[src/rtl/mux_scan_sequencer.sv]
// Scan sequencer for a 4:1 MUX. It steps the selects through 00..11, holds each
// value for HOLD_CYCLES clocks, samples f, and reports all four samples with a done strobe.
module mux_scan_sequencer #(
  parameter int HOLD_CYCLES = 4
) (
  input  logic       clk,
  input  logic       rst_n,
  input  logic       start,
  input  logic       cont,
  input  logic       f_in,
  output logic       s0,
  output logic       s1,
  output logic       busy,
  output logic       done,
  output logic [3:0] result
);

  localparam int CNT_W = $clog2(HOLD_CYCLES + 1);
  localparam logic [CNT_W-1:0] LAST = CNT_W'(HOLD_CYCLES - 1);

  typedef enum logic [1:0] {IDLE, DRIVE, DONE} state_t;

  state_t           state;
  logic [1:0]       sel;
  logic [CNT_W-1:0] cnt;
  logic [2:0]       shadow;

  assign s0 = sel[0];
  assign s1 = sel[1];

  always_ff @(posedge clk) begin
    if (!rst_n) begin
      state  <= IDLE;
      sel    <= 2'b00;
      cnt    <= '0;
      shadow <= 3'b000;
      busy   <= 1'b0;
      done   <= 1'b0;
      result <= 4'b0000;
    end else begin
      done <= 1'b0;
      case (state)
        IDLE: begin
          sel  <= 2'b00;
          busy <= 1'b0;
          if (start) begin
            state <= DRIVE;
            cnt   <= '0;
            busy  <= 1'b1;
          end
        end
        DRIVE: begin
          if (cnt == LAST) begin
            cnt <= '0;
            case (sel)
              2'd0:    shadow[0] <= f_in;
              2'd1:    shadow[1] <= f_in;
              2'd2:    shadow[2] <= f_in;
              default: ;
            endcase
            // The last channel goes straight into result so done and data line up.
            if (sel != 2'd3) begin
              sel <= sel + 2'd1;
            end else begin
              state  <= DONE;
              result <= {f_in, shadow};
              done   <= 1'b1;
            end
          end else begin
            cnt <= cnt + CNT_W'(1);
          end
        end
        DONE: begin
          sel <= 2'b00;
          cnt <= '0;
          if (cont) begin
            state <= DRIVE;
          end else begin
            state <= IDLE;
            busy  <= 1'b0;
          end
        end
        default: begin
          state <= IDLE;
          sel   <= 2'b00;
          cnt   <= '0;
          busy  <= 1'b0;
        end
      endcase
    end
  end

endmodule

[config.mk]
export PLATFORM = ihp-sg13g2
export DESIGN_NAME = mux_scan_sequencer
export DESIGN_NICKNAME = d
export VERILOG_FILES = /design/src/rtl/mux_scan_sequencer.sv
export SDC_FILE = /design/constraint.sdc
export NUM_CORES = 1
export LEC_CHECK = 0
export ABC_AREA = 1
export BUFFER_PORTS_ARGS = -buffer_cell sg13g2_buf_4
export CAP_MARGIN = 20
export CORE_AREA = 20 20 83 86
export DETAILED_ROUTE_END_ITERATION = 10
export DIE_AREA = 0 0 103 106
export HOLD_SLACK_MARGIN = 0.12
export SLEW_MARGIN = 10
export SYNTH_ARGS = -nofsm -noshare
export SYNTH_HDL_FRONTEND = slang
export SYNTH_SLANG_ARGS = --single-unit
[constraint.sdc]
create_clock -name clk -period 2 [get_ports clk]
set_input_delay 0.4 -clock clk [delete_from_list [all_inputs] [get_ports clk]]
set_output_delay 0.4 -clock clk [all_outputs]
set_load 0.02 [all_outputs]
==> flow_metrics.tcl, run 1 <==
set metrics [dict create \
    status "finished, final reports clean" \
    wire_per_inst_um 17.6 \
    finalSetupViolCount 0 \
    path_buf_inv 2 \
    place_congestion 0.473 \
    wl_um 2270 \
    die_x_um 103 \
    boundaryPins 13 \
    seqPwrFrac_pct 74.4 \
    grt.total_usage_pct 3.35 \
    antenna_cells 0 \
    detailed_place_hpwl_um 1800 \
    utilization_pct 47.0 \
    grt_max_degree 9 \
    critPathTopFamily "simple AND/OR/NAND/NOR gates" \
    maxCapViolations 0 \
    tns_ps 0 \
    r2r_start "cnt[0]" \
    clk_pin_slew_ps 50 \
    drive_gt1_share_pct 17.1 \
    synth_area_leaders "dfrbpq_1 54%, nand2_1 8.0%, nand4_1 5.2%" \
    combPwrFrac_pct 6.2 \
    cts_buffer_depth 2 \
    worstHoldEndpoint "cnt[2]" \
    port_buffers 12 \
    fmax_mhz 992 \
    path_common_cell "buf_1" \
    worstPathCellList "nand2_2 > nor2b_2 > buf_1 > buf_1 > nand3_1 > nand2_1 > nor2b_1" \
    crit_cells 7 \
    grt_first_pass_wirelength_um 3770 \
    grt_pass1_vias 667 \
    syn-cell-area_um2 1460 \
    cts.sinks 16 \
    power.switching_w 0.0000930 \
    synthFlopType "dfrbpq_1" \
    whs_path_depth 2 \
    final_nets 136 \
    ys_types 19 \
    power-per-cell-area_nw_per_um2 337 \
    antenna_found_initial 0 \
    die_y_um 106 \
    ir_drop_mv 1.38 \
    nWellTaps 0 \
    dieArea_um2 10900 \
    drt_iter0_drc 46 \
    fill_cells 238 \
    viasPerCell 5.20 \
    arrival_ps 1080 \
    core_um2 3770 \
    crit_path_start_kind "flip-flop" \
    placed_area_um2 1730 \
    syn_to_final_growth_pct 21.7 \
    tritoncts "done" \
    ys_seq_elements 16 \
    grt-ovfl-total 0 \
    synth_commonest_cells "16 x dfrbpq_1, 16 x nand2_1, 11 x inv_1" \
    rrSetupSlack_ps 990 \
    stdcell_area_um2 1770 \
    slew_viol_final 0 \
    r2r-end "shadow[0]" \
    syn_inst 96 \
    relSlewSlack_pct 90.7 \
    fin_crit_sh_pct 50.4 \
    required_ps 2070 \
    cts_buffers 5 \
    clk_latency_ps 180 \
    drc_errors 0 \
    skew_ps 8.60 \
    htreeDepth 2 \
    slowest_delay_ps 230 \
    hold_viol_final 0 \
    period_needed_ps 1010 \
    worstHoldStart "cnt[2]" \
    postCtsSetupBuffers 0 \
    antenna_left 0 \
    endpoint_kind "flip-flop" \
    vias 671 \
    yosysSeqAreaShare_pct 53.8 \
    swShare_pct 15.6 \
    cpMaxStageDelayCell "dfrbpq_1" \
    synth_top_area_share_pct 53.8 \
    rsz0062_at_grt "no" \
    initial_core_util_pct 38.6 \
    cts_root_buffer "buf_2" \
    ctsHoldBuffers 0 \
    pwr-share-clk_pct 19.4 \
    rows 16 \
    yosys.area.top_type "dfrbpq_1" \
    firstDrtPassIters 4 \
    ys.warnings.count 1 \
    p_int_w 0.000503 \
    min-delay-path-class "reg2reg" \
    crit_path_max_fanout 8 \
    drv_fanout 0 \
    postCtsResizedCells 0 \
    r2r_cells 7 \
    tightestPinTransition_ps 234 \
    leakage_nw 131 \
    path_class "reg2reg" \
    synth.avg_cell_area_um2 15.2 \
]
-- state kept, by name, summed over array words and instances, names as in the netlist --
register / cells
busy: 1
shadow: 3
done: 1
result: 4
sel: 2
state: 2
cnt: 3
-- worst max path at each step --
stage / from / to / slack [ps]
floorplan: rst_n / cnt[1] / 1030
detailed placement: rst_n / sel[1] / 920
global route: cnt[0] / shadow[2] / 890
CTS: cnt[0] / shadow[0] / 990
finish: cnt[0] / shadow[0] / 990
global placement: rst_n / cnt[2] / 940
-- cell usage in the layout (no fill, tap or decap), drive strengths merged --
cell    instances
a21oi           5
buf            21
dfrbpq         16
inv            13
nand2          17
nand2b          4
nand3           6
nand3b          1
nand4           7
nor2           10
nor2b           9
nor3            2
o21ai           2
tiehi          16
-- per-layer routing --
metal,GRT usage [%],wire length [um],up-vias
Metal4,0,48,0
Metal5,0,0,-
Metal3,4.81,921,12
Metal1,-,-,369
Metal2,9.29,1300,290
-- worst min-delay path, delay by kind of cell, from the launching register on --
family	cells	cell delay [ps]
DFF	1	180
buffers and inverters	1	30
and+or+nand+nor	1	30
-- power groups by stage --
stage | clock network (W) | registers (W) | logic [W]
after floorplan | 0 | 0.000450 | 0.0000258
after global routing | 0.000131 | 0.000444 | 0.0000415
after global placement | 0 | 0.000450 | 0.0000359
final | 0.000116 | 0.000444 | 0.0000368
after detailed placement | 0 | 0.000450 | 0.0000359
after CTS | 0.000119 | 0.000444 | 0.0000363
-- metrics by stage --
stage	setup slack (ps)	hold WS, ps	power, W	instances
floorplan	1030	248	0.000476	111
global placement	936	257	0.000486	124
detailed placement	918	265	0.000486	124
CTS	995	278	0.000599	129
global route	886	292	0.000616	129
finish	992	275	0.000597	129
-- kinds of logic after synthesis --
group | count (synthesis) | synth area share (%)
AO/OA/AOI/OAI | 7 | 4.36
other | 1 | 0.498
AND/OR/NAND/NOR | 56 | 33.4
flip-flops | 16 | 53.8
buffers and inverters | 16 | 7.97
-- final cells by class --
cell class	count	area, um2	share of cell area (%)
inverter	13	74.4	4.20
multi-input combinational	63	550	31.0
tie	16	116	6.55
timing repair buffer	16	203	11.5
clock buffer	5	45.4	2.56
sequential	16	784	44.2
(Power assumes the default switching activity.)
==> run 2: changes to the inputs <==
==> constraint.sdc (replaced) <==
create_clock -name clk -period 0.9 [get_ports clk]
set_input_delay 0.18 -clock clk [delete_from_list [all_inputs] [get_ports clk]]
set_output_delay 0.18 -clock clk [all_outputs]
set_load 0.02 [all_outputs]
==> flow_metrics.tcl, run 2 (synthesis results as in run 1) <==
set metrics [dict create \
    grt_max_degree 9 \
    syn_to_final_growth_pct 29.0 \
    firstDrtPassIters 2 \
    fmax_mhz 1200 \
    skew_ps 8.59 \
    die_y_um 106 \
    maxCapViolations 0 \
    multiInputGateArea_um2 557 \
    status "finished, final reports clean" \
    finalSetupViolCount 0 \
    place_congestion 0.473 \
    die_x_um 103 \
    grt_first_pass_wirelength_um 3950 \
    pre_cts_slack_ps 47.8 \
    crit_cells 6 \
    core_um2 3770 \
    final_common_cell "tiehi" \
    fin_hold_ws_ps 156 \
    final_cell_mix "16 x tiehi, 15 x nand2_1, 15 x dfrbpq_1, 12 x buf_4, 10 x inv_1" \
    tightestPinTransition_ps 247 \
    clk_latency_ps 180 \
    cpMaxStageDelayCell "dfrbpq_1" \
    wl_um 2300 \
    htreeDepth 2 \
    rows 16 \
    cts_root_buffer "buf_2" \
    fill_cells 225 \
    initial_core_util_pct 38.6 \
    wl_metal2_um 1350 \
    grt.total_usage_pct 3.45 \
    cts.sinks 16 \
    drv_fanout 0 \
    drive_gt1_share_pct 22.6 \
    tns_ps 0 \
    leakage_nw 127 \
    setup_slack_ps 67.3 \
    crit_path_start_kind "flip-flop" \
    min-delay-path-class "in2reg" \
    antenna_left 0 \
    arrival_ps 890 \
    critPathTopFamily "simple AND/OR/NAND/NOR gates" \
    path_buf_inv 2 \
    path_class "reg2reg" \
    rsz0062_at_grt "no" \
    ir_drop_mv 3.95 \
    drc_errors 0 \
    largest_register_ffs 4 \
    clk_pin_slew_ps 50 \
    viasPerCell 4.82 \
    grt_pass1_vias 686 \
    slowest_delay_ps 190 \
    top_register "result" \
    endpoint_kind "flip-flop" \
    r2r_cells 6 \
    boundaryPins 13 \
    power-per-cell-area_nw_per_um2 713 \
    ctsHoldBuffers 0 \
    placed_area_um2 1800 \
    detailed_place_hpwl_um 1870 \
    wl_metal4_um 22 \
    stdcell_area_um2 1880 \
    seqCellArea_um2 786 \
    slew_viol_final 0 \
    grt-ovfl-total 0 \
    tritoncts "done" \
    port_buffers 12 \
    reg_top3 "result x4, cnt x3, shadow x3" \
    required_ps 960 \
    drt_iter0_drc 23 \
    period_needed_ps 833 \
    nWellTaps 0 \
    final_nets 144 \
    antenna_found_initial 0 \
    totalPowerFinal_w 0.00134 \
    hold_viol_final 0 \
    wl_metal3_um 923 \
    cts_buffer_depth 2 \
    fin_crit_sh_pct 92.5 \
    wire_per_inst_um 16.8 \
    dieArea_um2 10900 \
    relSlewSlack_pct 90.2 \
    whs_path_depth 3 \
    worstPathCellList "inv_2 > nor2b_2 > nand3_1 > buf_2 > nand2b_1 > nor2b_1" \
    cts_buffers 5 \
    crit_path_max_fanout 3 \
    vias 661 \
    antenna_cells 0 \
]
[run 2: area by class of cell]
class | count | share of cell area [%]
repair buffers | 24 | 15.9
multi-input cells | 63 | 29.6
clock buffers | 5 | 2.41
inverters | 13 | 4.05
flip-flops and latches | 16 | 41.8
tie cells | 16 | 6.18
[run 2: worst register-to-register path, stage delays in order (launching register included)]
cell	delay, ps
dfrbpq_1	190
inv_2	30
nor2b_2	120
nand3_1	130
buf_2	120
nand2b_1	40
nor2b_1	90
[run 2: routing by layer]
metal   global-route usage (%)  part of all wire, %  vias to the layer above
Metal1                       -                    -                      387
Metal3                    5.00                   40                       10
Metal4                       0                 0.96                        0
Metal5                       0                    0                        -
Metal2                    9.47                   59                      264
[run 2: worst paths after layout]
path	from	to	slack, ps
max	cnt[2]	result[2]	70
min	rst_n	shadow[0]	160
max reg2reg	cnt[2]	result[2]	70
min reg2reg	cnt[2]	cnt[2]	280
[run 2: through the flow]
stage,cells,util (%)
after floorplan,111,-
after global placement,130,47.8
after detailed placement,130,47.8
after CTS,135,49.0
after global routing,137,49.8
final,137,49.8
[run 2: timing repair]
action,in CTS,in global routing
setup endpoints to repair,0,9
gates resized for setup,0,6
setup buffers,0,2
[run 2: power breakdown]
part	switching (W)	total, W	internal [W]
Clock	0.000150	0.000260	0.000110
Combinational	0.0000558	0.0000949	0.0000391
Sequential	0.00000531	0.000985	0.000979
==> run 3: changes to the inputs <==
--- a/config.mk
+++ b/config.mk
@@ -11,6 +11,7 @@
 export CORE_AREA = 20 20 83 86
 export DETAILED_ROUTE_END_ITERATION = 10
 export DIE_AREA = 0 0 103 106
+export GPL_ROUTABILITY_DRIVEN = 0
 export HOLD_SLACK_MARGIN = 0.12
 export SLEW_MARGIN = 10
 export SYNTH_ARGS = -nofsm -noshare
==> constraint.sdc (replaced) <==
create_clock -name clk -period 0.8 [get_ports clk]
set_input_delay 0.16 -clock clk [delete_from_list [all_inputs] [get_ports clk]]
set_output_delay 0.16 -clock clk [all_outputs]
set_load 0.02 [all_outputs]
==> flow_metrics.tcl, run 3 (synthesis results as in run 1) <==
set metrics [dict create \
    die_y_um 106 \
    worstPathCellList "nand2_2 > nor2b_2 > nand3_1 > buf_2 > nand2b_1 > nor2b_1" \
    cpMaxStageDelayCell "dfrbpq_2" \
    detailed_place_hpwl_um 1910 \
    largest_register_ffs 4 \
    slowest_delay_ps 200 \
    top_register "result" \
    final_common_cell "buf_1" \
    initial_core_util_pct 38.6 \
    arrival_ps 880 \
    antenna_found_initial 0 \
    fmax_mhz 1230 \
    min-delay-path-class "in2reg" \
    drt_iter0_drc 49 \
    wl_metal2_um 1410 \
    period_needed_ps 815 \
    cts_root_buffer "buf_2" \
    finalSetupViolCount 6 \
    fin_hold_ws_ps 232 \
    nWellTaps 0 \
    clk_pin_slew_ps 50 \
    vias 706 \
    setup_slack_ps -15.4 \
    path_buf_inv 1 \
    cts_buffer_depth 2 \
    core_um2 3770 \
    leakage_nw 122 \
    clk_latency_ps 180 \
    dieArea_um2 10900 \
    maxCapViolations 0 \
    relSlewSlack_pct 94.7 \
    die_x_um 103 \
    rows 16 \
    critPathTopFamily "simple AND/OR/NAND/NOR gates" \
    violations "negative setup slack" \
    hold_viol_final 0 \
    slew_viol_final 0 \
    final_nets 153 \
    grt_max_degree 7 \
    wl_um 2410 \
    wire_per_inst_um 16.3 \
    totalPowerFinal_w 0.00155 \
    tritoncts "done" \
    boundaryPins 13 \
    wl_metal3_um 896 \
    path_class "reg2reg" \
    drv_fanout 0 \
    grt_pass1_vias 723 \
    grt-ovfl-total 0 \
    drive_gt1_share_pct 23.6 \
    required_ps 860 \
    htreeDepth 2 \
    antenna_left 0 \
    stdcell_area_um2 1950 \
    cts_buffers 5 \
    wl_metal4_um 97 \
    port_buffers 12 \
    placed_area_um2 1840 \
    final_cell_mix "17 x buf_1, 16 x tiehi, 15 x nand2_1, 12 x buf_4, 11 x dfrbpq_1" \
    grt_first_pass_wirelength_um 4130 \
    endpoint_kind "flip-flop" \
    syn_to_final_growth_pct 33.9 \
    power-per-cell-area_nw_per_um2 795 \
    crit_path_start_kind "flip-flop" \
    firstDrtPassIters 4 \
    antenna_cells 0 \
    cts.sinks 16 \
    ir_drop_mv 6.51 \
    viasPerCell 4.77 \
    status "finished, violations left" \
    grt.total_usage_pct 3.59 \
    reg_top3 "result x4, cnt x3, shadow x3" \
    fin_crit_sh_pct 102 \
    fill_cells 233 \
    skew_ps 3.83 \
    tightestPinTransition_ps 132 \
    rsz0062_at_grt "yes" \
    crit_path_max_fanout 6 \
    drc_errors 0 \
]
run 3: what timing repair did:
action,CTS,global route
setup endpoints to repair,7,14
hold buffers,0,0
pin swaps,2,3
resized for setup,2,4
setup buffers,6,0
run 3: cell type report:
| cell class | instances | area [um2] | area share, % |
|---|---|---|---|
| Timing Repair Buffer | 33 | 352 | 18.0 |
| Clock buffer | 7 | 59.9 | 3.07 |
| Tie cell | 16 | 116 | 5.95 |
| Inverter | 13 | 76.2 | 3.91 |
| Multi-Input combinational cell | 63 | 553 | 28.4 |
| Sequential cell | 16 | 793 | 40.7 |
run 3: worst reg2reg max path, stage delays in order, from the launching register on:
cell	delay [ps]
dfrbpq_2	200
nand2_2	60
nor2b_2	100
nand3_1	90
buf_2	110
nand2b_1	40
nor2b_1	90
run 3: metrics by stage:
stage | cells | setup WS, ps | util, % | TNS, ps
floorplan | 111 | 16.0 | - | 0
global placement | 135 | 19.6 | 48.7 | 0
detailed placement | 135 | -5.75 | 48.7 | -5.75
CTS | 148 | -29.8 | 51.5 | -149
global route | 148 | -82.6 | 51.7 | -790
finish | 148 | -15.4 | 51.7 | -47.0
run 3: report_power, final:
part | switching (W) | total [W] | internal [W]
Clock | 0.000171 | 0.000322 | 0.000151
Sequential | 0.00000621 | 0.00111 | 0.00110
Combinational | 0.0000670 | 0.000118 | 0.0000509
Total | 0.000244 | 0.00155 | 0.00131
run 3: layer usage:
metal | share of wire, % | vias up | global-route usage (%)
Metal5 | 0 | - | 0
Metal4 | 4.0 | 0 | 0
Metal3 | 37 | 12 | 4.51
Metal2 | 59 | 291 | 10.9
Metal1 | - | 403 | -
run 3: path summary, 6_finish.rpt:
path / from / endpoint / slack (ps) / depth (start not counted)
worst max register to register: cnt[0] / result[2] / -20 / 6
worst min register to register: busy / busy / 310 / 2
worst min-delay path: rst_n / done / 230 / 4
worst max-delay path: cnt[0] / result[2] / -20 / 6
